### src/rtl/alu_seq_pkg.sv
// Shared types and constants for the ALU operation sequencer.
// Optional statistics counters are enabled with ALU_SEQ_STATS_EN.
package alu_seq_pkg;

  localparam logic [1:0] OP_ADD = 2'b00;
  localparam logic [1:0] OP_SUB = 2'b01;
  localparam logic [1:0] OP_CMP = 2'b10;
  localparam logic [1:0] OP_AND = 2'b11;

  localparam int FLG_GT = 2;
  localparam int FLG_EQ = 1;
  localparam int FLG_LT = 0;

  typedef enum logic [1:0] {
    IDLE,
    DRIVE,
    CAPTURE,
    RESPOND
  } state_e;

endpackage

### src/rtl/alu_rsp_format.sv
// Combinational normalisation of raw ALU outputs into response data/flags.
// Undriven bit 4 of the subtract and AND results is masked here.
module alu_rsp_format
  import alu_seq_pkg::*;
(
  input  logic [1:0] op,
  input  logic [4:0] alu_result1,
  input  logic [4:0] alu_result2,
  input  logic       alu_equal,
  input  logic       alu_greater,
  input  logic       alu_lesser,
  input  logic [4:0] alu_result4,
  output logic [4:0] data,
  output logic [2:0] flags
);

  logic unused_hi;
  assign unused_hi = alu_result2[4] ^ alu_result4[4];

  always_comb begin
    data  = '0;
    flags = '0;
    unique case (1'b1)
      op == OP_ADD: data = alu_result1;
      op == OP_SUB: data = {1'b0, alu_result2[3:0]};
      op == OP_CMP: begin
        flags[FLG_GT] = alu_greater;
        flags[FLG_EQ] = alu_equal;
        flags[FLG_LT] = alu_lesser;
      end
      op == OP_AND: data = {1'b0, alu_result4[3:0]};
      default: ;
    endcase
  end

endmodule

### src/rtl/alu_op_sequencer.sv
// Command/response front end for the 4-bit four-function ALU.
// Define ALU_SEQ_STATS_EN to add saturating stat_ops/stat_carry counters.
module alu_op_sequencer
  import alu_seq_pkg::*;
#(
  parameter int SETTLE_CYCLES = 1
) (
  input  logic       clk,
  input  logic       rst,
  input  logic       cmd_valid,
  output logic       cmd_ready,
  input  logic [1:0] cmd_op,
  input  logic [3:0] cmd_a,
  input  logic [3:0] cmd_b,
  output logic       alu_select0,
  output logic       alu_select1,
  output logic [3:0] alu_bit1,
  output logic [3:0] alu_bit2,
  input  logic [4:0] alu_result1,
  input  logic [4:0] alu_result2,
  input  logic       alu_equal,
  input  logic       alu_greater,
  input  logic       alu_lesser,
  input  logic [4:0] alu_result4,
  output logic       rsp_valid,
  input  logic       rsp_ready,
  output logic [1:0] rsp_op,
  output logic [4:0] rsp_data,
  output logic [2:0] rsp_flags
`ifdef ALU_SEQ_STATS_EN
  ,
  output logic [7:0] stat_ops,
  output logic [7:0] stat_carry
`endif
);

  localparam int CW =
    (SETTLE_CYCLES > 1) ? $clog2(SETTLE_CYCLES) : 1;
  localparam logic [CW-1:0] CNT_LAST =
    CW'(SETTLE_CYCLES - 1);

  state_e state_q, state_d;
  logic [CW-1:0] cnt_q, cnt_d;
  logic [1:0] op_q;
  logic [3:0] a_q, b_q;
  logic       rsp_valid_q;
  logic [1:0] rsp_op_q;
  logic [4:0] rsp_data_q;
  logic [2:0] rsp_flags_q;

  logic       accept;
  logic       rsp_hs;
  logic       driving;
  logic [4:0] fmt_data;
  logic [2:0] fmt_flags;

  // cmd_ready is gated by rst so it reads 0 while reset is held
  assign cmd_ready = (state_q == IDLE) && !rst;
  assign accept    = cmd_valid && cmd_ready;
  assign rsp_hs    = rsp_valid_q && rsp_ready;
  assign driving   = (state_q == DRIVE) ||
                     (state_q == CAPTURE);

  assign alu_select0 = driving ? op_q[0] : 1'b0;
  assign alu_select1 = driving ? op_q[1] : 1'b0;
  assign alu_bit1    = driving ? a_q : 4'd0;
  assign alu_bit2    = driving ? b_q : 4'd0;

  assign rsp_valid = rsp_valid_q;
  assign rsp_op    = rsp_op_q;
  assign rsp_data  = rsp_data_q;
  assign rsp_flags = rsp_flags_q;

  alu_rsp_format u_fmt (
    .op          (op_q),
    .alu_result1 (alu_result1),
    .alu_result2 (alu_result2),
    .alu_equal   (alu_equal),
    .alu_greater (alu_greater),
    .alu_lesser  (alu_lesser),
    .alu_result4 (alu_result4),
    .data        (fmt_data),
    .flags       (fmt_flags)
  );

  always_comb begin
    state_d = state_q;
    cnt_d   = cnt_q;
    unique case (1'b1)
      state_q == IDLE: begin
        cnt_d = '0;
        if (accept) state_d = DRIVE;
      end
      state_q == DRIVE: begin
        if (cnt_q == CNT_LAST) begin
          cnt_d   = '0;
          state_d = CAPTURE;
        end else begin
          cnt_d = cnt_q + 1'b1;
        end
      end
      state_q == CAPTURE: state_d = RESPOND;
      state_q == RESPOND: begin
        if (rsp_ready) state_d = IDLE;
      end
      default: state_d = IDLE;
    endcase
  end

  always_ff @(posedge clk or posedge rst) begin
    if (rst) begin
      state_q     <= IDLE;
      cnt_q       <= '0;
      op_q        <= '0;
      a_q         <= '0;
      b_q         <= '0;
      rsp_valid_q <= 1'b0;
      rsp_op_q    <= '0;
      rsp_data_q  <= '0;
      rsp_flags_q <= '0;
    end else begin
      state_q <= state_d;
      cnt_q   <= cnt_d;
      if (accept) begin
        op_q <= cmd_op;
        a_q  <= cmd_a;
        b_q  <= cmd_b;
      end
      if (state_q == CAPTURE) begin
        rsp_valid_q <= 1'b1;
        rsp_op_q    <= op_q;
        rsp_data_q  <= fmt_data;
        rsp_flags_q <= fmt_flags;
      end else if (rsp_hs) begin
        rsp_valid_q <= 1'b0;
      end
    end
  end

`ifdef ALU_SEQ_STATS_EN
  logic [7:0] stat_ops_q, stat_carry_q;

  assign stat_ops   = stat_ops_q;
  assign stat_carry = stat_carry_q;

  always_ff @(posedge clk or posedge rst) begin
    if (rst) begin
      stat_ops_q   <= '0;
      stat_carry_q <= '0;
    end else if (rsp_hs) begin
      if (stat_ops_q != 8'hFF)
        stat_ops_q <= stat_ops_q + 8'd1;
      if (rsp_op_q == OP_ADD && rsp_data_q[4] &&
          stat_carry_q != 8'hFF)
        stat_carry_q <= stat_carry_q + 8'd1;
    end
  end
`endif

endmodule
### config.mk
export PLATFORM = ihp-sg13g2
export DESIGN_NAME = alu_op_sequencer
export DESIGN_NICKNAME = d
export VERILOG_FILES = /design/src/rtl/alu_seq_pkg.sv /design/src/rtl/alu_rsp_format.sv /design/src/rtl/alu_op_sequencer.sv
export SDC_FILE = /design/constraint.sdc
export NUM_CORES = 1
export LEC_CHECK = 0
export BUFFER_PORTS_ARGS = -buffer_cell sg13g2_buf_2
export CAP_MARGIN = 20
export CORE_MARGIN = 18
export CORE_UTILIZATION = 42
export CTS_CLUSTER_SIZE = 7
export DETAILED_ROUTE_END_ITERATION = 12
export GPL_ROUTABILITY_DRIVEN = 1
export PLACE_DENSITY_LB_ADDON = 0.3
export SLEW_MARGIN = 20
export SYNTH_ARGS = -nofsm -noshare
export SYNTH_HDL_FRONTEND = slang
export SYNTH_SLANG_ARGS = --single-unit
### constraint.sdc
create_clock -name clk -period 0.8 [get_ports clk]
set_input_delay 0.12 -clock clk [delete_from_list [all_inputs] [get_ports clk]]
set_output_delay 0.12 -clock clk [all_outputs]
set_load 0.1 [all_outputs]
==> results of run 1 <==
-- layout make-up --
| class | count | area [µm²] |
|---|---|---|
| inverters | 8 | 43.5 |
| fillers | 182 | 1260 |
| clock buffers | 7 | 59.9 |
| flip-flops and latches | 23 | 1130 |
| clock inverters | 1 | 5.44 |
| repair buffers | 72 | 1100 |
| multi-input cells | 61 | 722 |
-- per-stage QoR --
| stage | total power [W] | area, µm² | hold slack (ps) | cells |
|---|---|---|---|---|
| after CTS | 0.00776 | 2980 | 57.7 | 169 |
| after global routing | 0.00818 | 3060 | 43.5 | 172 |
| after global placement | 0.00722 | 2880 | 272 | 158 |
| after floorplan | 0.00538 | 1940 | 194 | 95 |
| after detailed placement | 0.00733 | 2880 | 279 | 158 |
| final | 0.00788 | 3060 | 65.2 | 172 |
-- registers in the layout, summed over array words and instances (netlist names) --
signal	cells
rsp_flags	3
rsp_data	5
op_q	2
state_q	2
a_q	4
rsp_op	2
b_q	4
rsp_valid	1
-- cell usage in the layout (no fill, tap or decap), drive strengths merged, types with 2 or more instances in the layout --
| cell | count |
|---|---|
| a21oi | 4 |
| a22oi | 4 |
| and2 | 11 |
| buf | 79 |
| dfrbpq | 23 |
| inv | 9 |
| mux2 | 15 |
| nand2 | 8 |
| nand3 | 2 |
| nor2 | 5 |
| o21ai | 7 |
-- kinds of logic (layout without fill, tap and decap cells) --
group                  Yosys count  count (layout)  share of synthesized area [%]
AO/OA/AOI/OAI                   15              15                           7.47
buffers and inverters           11              88                           4.45
flip-flops                      23              23                           58.8
AND/OR/NAND/NOR                 30              30                           14.2
XOR/XNOR                         1               1                          0.758
multiplexers                    15              15                           14.3
-- routing by layer --
layer   GRT usage, %  vias up  wire (µm)
Metal4             0        0          8
Metal1             -      487          -
Metal3          8.86        4       1830
Metal5             0        -          0
Metal2          15.5      410       2510
-- where the power goes --
group / switching [W] / total (W) / internal [W]
Combinational: 0.00281 / 0.00492 / 0.00211
Clock: 0.000238 / 0.000395 / 0.000156
Sequential: 0.000243 / 0.00256 / 0.00232
-- worst max-delay path by stage --
| stage | slack [ps] | to | depth (start not counted) | start |
|---|---|---|---|---|
| after floorplan | -480 | op_q[0]$_DFFE_PP0P_ | 4 | state_q[1]$_DFFE_PP0P_ |
| after global placement | 0.08 | alu_select0 | 4 | state_q[0]$_DFFE_PP0P_ |
| after detailed placement | -3 | alu_select0 | 4 | state_q[0]$_DFFE_PP0P_ |
| after CTS | -220 | alu_select0 | 4 | state_q[1]$_DFFE_PP0P_ |
| after global routing | -290 | alu_select0 | 4 | state_q[1]$_DFFE_PP0P_ |
| final | -210 | alu_select0 | 4 | state_q[0]$_DFFE_PP0P_ |
-- timing repair --
item                       CTS  global route
hold buffers                 0             0
hold endpoints to repair     0             0
setup endpoints to repair   11            36
gates resized for setup      5             8
cloned                       0             0
setup buffers                3             3
pin swaps                    3             4
==> flow_summary.toml, run 1 <==
[floorplanning]
die_width_um = 104
io-pin-count = 54
fp.coreArea_um2 = 4320
tap-cell-count = 0
floorplan.rows = 17
die_h_um = 104
floorplan.die_area_um2 = 10700
start_util_pct = 44.4

[pwr]
power_density_nw_per_um2 = 2570
vdd_drop_max_v = 0.0135
static-leakage-power_nw = 114

[logic_synthesis]
ys_warn_count = 1
post_syn_nets = 127
synth.yosys.seq_area_share_pct = 58.8
syn-instance-count = 95
unique_cell_type_count_in_the_yosys_netlist = 19
synth_area_leaders = "sg13g2_dfrbpq_1 59%, sg13g2_mux2_1 13%, sg13g2_and2_1 5.2%"
total_standard_cell_area_after_synthesis_um2 = 1920
post-synth-top-area-cell = "sg13g2_dfrbpq_1"
synth_seq_cells = 23
synth_top_flop_cell = "sg13g2_dfrbpq_1"
synth.top_cells.by_count = "23 x sg13g2_dfrbpq_1, 14 x sg13g2_mux2_1, 11 x sg13g2_and2_1"
synth_area_per_cell_um2 = 20.2
synthMostInstantiatedCell = "sg13g2_dfrbpq_1"
post-synth-top-area-fraction_pct = 58.8

[sta]
maxSlewHeadroom_pct = 91.2
setup_viol = 31
max_clock_freq_ghz = 0.993
drv_fanout = 0
finalHoldViolations = 0
sum_of_negative_setup_slack_ps = -4450
slew_violations = 0
final.period_utilization_pct = 126
worst-slew-pin-transition_ps = 221
timing.clock.skew_ps = 4.54
final_period_minus_worst_setup_slack_ps = 1010
finalWorstSetupSlack_ps = -207
setup_repair_after_global_routing_missed_its_margin = "true"

[clock_network]
cts_htree_levels = 2
clockRootBuffer = "sg13g2_buf_2"
clock_buffers_created_by_tritoncts = 5
max-clock-path-buffers = 2
cts.clk_slew.worst_paths_ps = 60
tritoncts_sinks = 23
clock_latency_late_sink_ps = 200
cts_tree = "built"

[detailed_routing]
drc_violation_count_after_routing = 0
vias = 901
drt_pre_antenna_iters = 4
detail-route-antenna-nets = 0
routed_wirelength_mm = 4.35
avgViaCountPerCell = 5.24
routed_len_inst_um = 25.3
initialDrtViolationCount = 32

[critical_path]
cp_data_arrival_time_ps = 890
rr_worst_depth = 7
critPathTopFamily = "flip-flops"
path_cells = "xor2_1 > buf_2 > and2_2 > buf_16"
cp.buffers_inverters = 2
worst_r2r_startpoint = "state_q[1]$_DFFE_PP0P_"
worst-setup-path-type = "reg2out"
timing.critical_path.slowest_cell_delay_ps = 210
reg_to_reg_setup_timing_slack_ps = -170
endpoint_required_time_on_the_critical_path_ps = 680
start_kind = "flip-flop"
largest_fanout_on_the_critical_path = 6
setup.worst_path.end_class = "output pin"
worst_r2r_endpoint = "b_q[0]$_DFFE_PP0P_"
worst_path_max_delay_cell = "sg13g2_dfrbpq_2"

[layout]
antenna_cells_inserted = 0
post_route_cells_drive_above_1_share_pct = 48.3
finalNetCount = 203
finish.utilization_pct = 70.8
area_growth_syn_to_layout_pct = 59.7

[flow_run]
drv_cap = 0

[status]
outcome = "finished with violations"
violations = "setup timing"

[placed_design]
placement.io_buffers = 51
gpl.final_weighted_congestion = 0.503
detailed_place_hpwl_mm = 3.57
dpl_worst_slack_ps = -2.65

[global_route]
initial_antenna_violation_count = 0
grt_pass1_wl_mm = 6.69
grt_start_max_net_pins = 9
grt_use_total_pct = 5.87
first_global_vias = 974
grt_overflow = 0

[hold_path]
hold_depth = 2
hold_path_end = "rsp_valid$_DFFE_PP0P_"
hold_wc_startpoint = "rsp_ready"
min-delay-path-class = "in2reg"
Power figures use the tool's default switching activity.
==> inputs of run 2 (changes only) <==
Settings changed: SKIP_CTS_REPAIR_TIMING set to 1.
==> run 2 against run 1 <==
The run still ends with setup timing unresolved. Fmax decreased by 1.5%. Global-route usage about the same. Via count fell by 4.7%. Critical path type unchanged. Largest cell class unchanged.
==> flow_summary.toml, run 2 (same netlist as run 1, synthesis figures left out) <==
[placed_design]
detailed_place.area_um2 = 2880
placement.io_buffers = 51
gpl.final_weighted_congestion = 0.503
dpl_worst_slack_ps = -2.65
detailed_place_hpwl_mm = 3.57

[floorplanning]
floorplan.die_area_um2 = 10700
fp.coreArea_um2 = 4320
floorplan.rows = 17
die_h_um = 104
tap-cell-count = 0
die_width_um = 104
io-pin-count = 54
start_util_pct = 44.4

[sta]
slew_violations = 0
max_clock_freq_ghz = 0.978
finalWorstSetupSlack_ps = -222
final_period_minus_worst_setup_slack_ps = 1020
finalHoldViolations = 0
final.period_utilization_pct = 128
worst-slew-pin-transition_ps = 221
setup_repair_after_global_routing_missed_its_margin = "true"
timing.clock.skew_ps = 5.25
maxSlewHeadroom_pct = 91.2
drv_fanout = 0
sum_of_negative_setup_slack_ps = -2120
timing.hold.ws_ps = 69.5
setup_viol = 11

[global_route]
initial_antenna_violation_count = 0
grt_pass1_wl_mm = 6.65
grt_start_max_net_pins = 9
grt_use_total_pct = 5.82
first_global_vias = 965
grt_overflow = 0

[layout]
fin_area_um2 = 3010
most_common_cell_after_layout_fill_and_taps_aside = "sg13g2_buf_2"
mostFrequentLayoutCells = "46 x sg13g2_buf_2, 19 x sg13g2_dfrbpq_1, 14 x sg13g2_mux2_1"
finalNetCount = 200
post_route_cells_drive_above_1_share_pct = 48.5
largest_reg_flops = 5
area_growth_syn_to_layout_pct = 57.2
antenna_cells_inserted = 0
finish.utilization_pct = 69.7

[detailed_routing]
initialDrtViolationCount = 21
drt_pre_antenna_iters = 4
vias = 859
avgViaCountPerCell = 5.08
routed_len_inst_um = 24.8
detail-route-antenna-nets = 0
drc_violation_count_after_routing = 0
routed_wirelength_mm = 4.20

[clock_network]
cts_tree = "built"
cts.clk_slew.worst_paths_ps = 60
clock_buffers_created_by_tritoncts = 5
clockRootBuffer = "sg13g2_buf_2"
max-clock-path-buffers = 2
cts_htree_levels = 2
tritoncts_sinks = 23
clock_latency_late_sink_ps = 200

[critical_path]
reg_to_reg_setup_timing_slack_ps = 10
worst_r2r_endpoint = "rsp_flags[0]$_DFFE_PP0P_"
worst-setup-path-type = "reg2out"
path_cells = "xor2_1 > buf_2 > and2_2 > buf_16"
cp.buffers_inverters = 2
cp_data_arrival_time_ps = 900
worst_r2r_startpoint = "state_q[0]$_DFFE_PP0P_"
setup.worst_path.end_class = "output pin"
start_kind = "flip-flop"
endpoint_required_time_on_the_critical_path_ps = 680
timing.critical_path.slowest_cell_delay_ps = 220
critPathTopFamily = "flip-flops"
worst_path_max_delay_cell = "sg13g2_dfrbpq_2"
largest_fanout_on_the_critical_path = 6
rr_worst_depth = 4

[hold_path]
hold_depth = 2
hold_wc_startpoint = "rsp_ready"
min-delay-path-class = "in2reg"
hold_path_end = "rsp_valid$_DFFE_PP0P_"

[pwr]
static-leakage-power_nw = 116
power_density_nw_per_um2 = 2590
vdd_drop_max_v = 0.0263

[status]
violations = "setup timing"
outcome = "finished with violations"

[flow_run]
drv_cap = 0
-- run 2: cell count changes in the layout (fill, tap and decap cells not counted) --
cell and change:
sg13g2_buf_4 +1, sg13g2_dfrbpq_1 -2, sg13g2_dfrbpq_2 +2, sg13g2_buf_8 -2
sg13g2_buf_2 -2
-- run 2: power breakdown --
group / internal, W / switching [W] / total (W)
sequential: 0.00233 / 0.000248 / 0.00258
combinational: 0.00205 / 0.00277 / 0.00482
clock: 0.000157 / 0.000238 / 0.000394
total: 0.00453 / 0.00326 / 0.00779
-- run 2: metal layers --
| metal | vias up | part of all wire (%) | wire length (µm) | track usage [%] |
|---|---|---|---|---|
| Metal1 | 481 | - | - | - |
| Metal2 | 372 | 57 | 2390 | 15.4 |
| Metal3 | 6 | 42 | 1780 | 8.76 |
| Metal4 | 0 | 0.55 | 23 | 0 |
| Metal5 | - | 0 | 0 | 0 |
-- run 2: area by class of cell --
type                       count  area, µm²
multi-input combinational     61        722
clock buffer                   7       59.9
fill                         187       1310
inverter                       8       43.5
sequential                    23       1130
timing repair buffer          69       1050
clock inverter                 1       5.44
-- run 2: how the worst max path moves through the flow --
stage	start	end	slack (ps)	cells past startpoint
after floorplan	state_q[1]$_DFFE_PP0P_	op_q[0]$_DFFE_PP0P_	-480	4
after global placement	state_q[0]$_DFFE_PP0P_	alu_select0	0.08	4
after detailed placement	state_q[0]$_DFFE_PP0P_	alu_select0	-3	4
after CTS	state_q[0]$_DFFE_PP0P_	alu_bit2[1]	-250	4
after global routing	state_q[1]$_DFFE_PP0P_	alu_select0	-310	4
final	state_q[1]$_DFFE_PP0P_	alu_select0	-220	4
-- run 2: per-stage QoR --
stage	power, W	std cells
after floorplan	0.00538	95
after global placement	0.00722	158
after detailed placement	0.00733	158
after CTS	0.00771	166
after global routing	0.00810	169
final	0.00779	169
==> inputs of run 3 (changes only) <==
Settings changed: ABC_AREA set to 1, CORE_UTILIZATION 42 to 43.
==> run 3 against run 2 <==
The run still ends with setup timing unresolved. Final cell count is 23% higher. Global-route usage up 0.13 points. Register-to-register slack worse by 110 ps. Clock power is 4% lower. Worst setup slack improved by 43 ps. Routed wire length is 9.4% higher. Critical path type unchanged.
==> flow_summary.toml, run 3 <==
[status]
outcome = "finished with violations"
violations = "setup timing"

[floorplanning]
tap-cell-count = 0
io-pin-count = 54
start_util_pct = 43.8
floorplan.die_area_um2 = 11000
die_width_um = 105
die_h_um = 105
floorplan.rows = 18
fp.coreArea_um2 = 4670

[layout]
most_common_cell_after_layout_fill_and_taps_aside = "sg13g2_buf_2"
post_route_cells_drive_above_1_share_pct = 52.4
area_growth_syn_to_layout_pct = 62.1
mostFrequentLayoutCells = "50 x sg13g2_buf_2, 20 x sg13g2_nand2_1, 20 x sg13g2_nand3_1, 20 x sg13g2_dfrbpq_1, 19 x sg13g2_nand2_2"
finalNetCount = 240
finish.utilization_pct = 71.0
antenna_cells_inserted = 0
largest_reg_flops = 5

[logic_synthesis]
synth_simple_gate_area_share_pct = 34.8
syn-instance-count = 133
synth_seq_cells = 23
synthMostInstantiatedCell = "sg13g2_nand2_1"
unique_cell_type_count_in_the_yosys_netlist = 19
synthesized_area_fraction_occupied_by_xor_and_xnor_cells_pct = 0.709
synth_area_leaders = "sg13g2_dfrbpq_1 55%, sg13g2_nand2_1 13%, sg13g2_nand3_1 8.9%"
synth.yosys.seq_area_share_pct = 55.1
synth.top_cells.by_count = "38 x sg13g2_nand2_1, 23 x sg13g2_dfrbpq_1, 20 x sg13g2_nand3_1"
synth_top_flop_cell = "sg13g2_dfrbpq_1"
post_syn_nets = 165
synth_comb_area_leader = "simple AND/OR/NAND/NOR gates"
total_standard_cell_area_after_synthesis_um2 = 2050
post-synth-top-area-cell = "sg13g2_dfrbpq_1"
ys_warn_count = 1
synthMuxAreaShare_pct = 0
synthesized_area_fraction_occupied_by_ao_oa_aoi_and_oai_cells_pct = 3.28
synth_area_per_cell_um2 = 15.4
post-synth-top-area-fraction_pct = 55.1

[sta]
finalHoldViolations = 0
final_period_minus_worst_setup_slack_ps = 979
timing.clock.skew_ps = 9.18
slew_violations = 0
worst-slew-pin-transition_ps = 241
final.period_utilization_pct = 122
max_clock_freq_ghz = 1.02
setup_viol = 29
drv_fanout = 0
setup_repair_after_global_routing_missed_its_margin = "true"
maxSlewHeadroom_pct = 90.4
finalWorstSetupSlack_ps = -179

[flow_run]
drv_cap = 0

[critical_path]
timing.critical_path.slowest_cell_delay_ps = 210
critPathTopFamily = "buffers and inverters"
start_kind = "flip-flop"
worst_path_max_delay_cell = "sg13g2_dfrbpq_2"
largest_fanout_on_the_critical_path = 6
worst-setup-path-type = "reg2out"
setup.worst_path.end_class = "output pin"
cp.buffers_inverters = 2
path_cells = "xnor2_1 > buf_4 > nor2b_2 > buf_16"
cp_data_arrival_time_ps = 860
endpoint_required_time_on_the_critical_path_ps = 680

[pwr]
static-leakage-power_nw = 116
vdd_drop_max_v = 0.0173
power_density_nw_per_um2 = 2360

[global_route]
first_global_vias = 1105
grt_start_max_net_pins = 9
grt_use_total_pct = 5.95
grt_pass1_wl_mm = 7.03
initial_antenna_violation_count = 0
grt_overflow = 0

[placed_design]
dpl_worst_slack_ps = -9.79
detailed_place_hpwl_mm = 3.71
gpl.final_weighted_congestion = 0.503
placement.io_buffers = 51

[clock_network]
clock_buffers_created_by_tritoncts = 5
max-clock-path-buffers = 2
tritoncts_sinks = 23
cts_tree = "built"
clock_latency_late_sink_ps = 200
clockRootBuffer = "sg13g2_buf_2"
cts.clk_slew.worst_paths_ps = 70
cts_htree_levels = 2

[detailed_routing]
initialDrtViolationCount = 68
drc_violation_count_after_routing = 0
drt_pre_antenna_iters = 4
routed_wirelength_mm = 4.59
detail-route-antenna-nets = 0
routed_len_inst_um = 22.1
vias = 1069
avgViaCountPerCell = 5.14

[hold_path]
min-delay-path-class = "in2reg"
==> run 3: cell types whose count changed in the layout (fill, tap and decap cells not counted), sizes merged, moves of 3 or more <==
cell,change
nor2,+7
o21ai,-3
a22oi,-4
nor2b,+11
mux2,-15
buf,+4
nand3,+18
and2,-11
nand2,+31
==> run 3: where the power goes <==
group / switching [W] / internal [W] / total [W]
clock: 0.000235 / 0.000143 / 0.000378
sequential: 0.000229 / 0.00231 / 0.00254
combinational: 0.00291 / 0.00202 / 0.00492
total: 0.00337 / 0.00447 / 0.00784
==> run 3: metal layers <==
metal	wire length, µm	GRT usage, %	up-vias
Metal5	0	0	-
Metal1	-	-	585
Metal4	79	0	0
Metal3	1940	8.78	16
Metal2	2580	15.9	468
==> run 3: final timing paths <==
| path | startpoint | to | slack (ps) | cells after the start |
|---|---|---|---|---|
| worst max-delay path | state_q[0]$_DFFE_PP0P_ | alu_bit1[1] | -180 | 4 |
| worst min-delay path | cmd_a[0] | a_q[0]$_DFFE_PP0P_ | 80 | 3 |
| worst max register to register | state_q[1]$_DFFE_PP0P_ | a_q[1]$_DFFE_PP0P_ | -100 | 7 |
| worst min register to register | a_q[3]$_DFFE_PP0P_ | a_q[3]$_DFFE_PP0P_ | 300 | 2 |
| max in group asynchronous | rst | a_q[2]$_DFFE_PP0P_ | 360 | 3 |
| min in group asynchronous | rst | rsp_valid$_DFFE_PP0P_ | 360 | 3 |
==> run 3: worst reg2reg max path, stage delays in order, from the launching register on <==
cell and delay (ps):
sg13g2_dfrbpq_2 210, sg13g2_buf_1 80, sg13g2_nor3_2 140, sg13g2_buf_1 110, sg13g2_nand2_2 70, sg13g2_buf_8 100
sg13g2_nand2_2 40, sg13g2_nand2_2 50
==> run 3: per-stage QoR <==
stage,hold slack (ps),total power (W),cells,TNS (ps),instance area [µm²]
after global placement,274,0.00705,192,0,3000
after detailed placement,282,0.00714,192,-22.1,3000
after global routing,58.1,0.00816,208,-4620,3320
final,79.5,0.00784,208,-2830,3320
after floorplan,225,0.00546,133,-769,2110
after CTS,70.7,0.00752,199,-2430,3050
==> run 3: logic make-up after synthesis <==
kind of cell,after synthesis
and+or+nand+nor,87
DFF,23
buffers and inverters,15
AOI/OAI and AO/OA,7
xor gates and xnor gates,1
==> run 3: area by class of cell <==
class	count	area [µm²]
fillers	238	1350
repair buffers	74	1160
inverters	9	56.2
multi-input cells	95	914
clock inverters	1	5.44
clock buffers	6	52.6
flip-flops and latches	23	1130
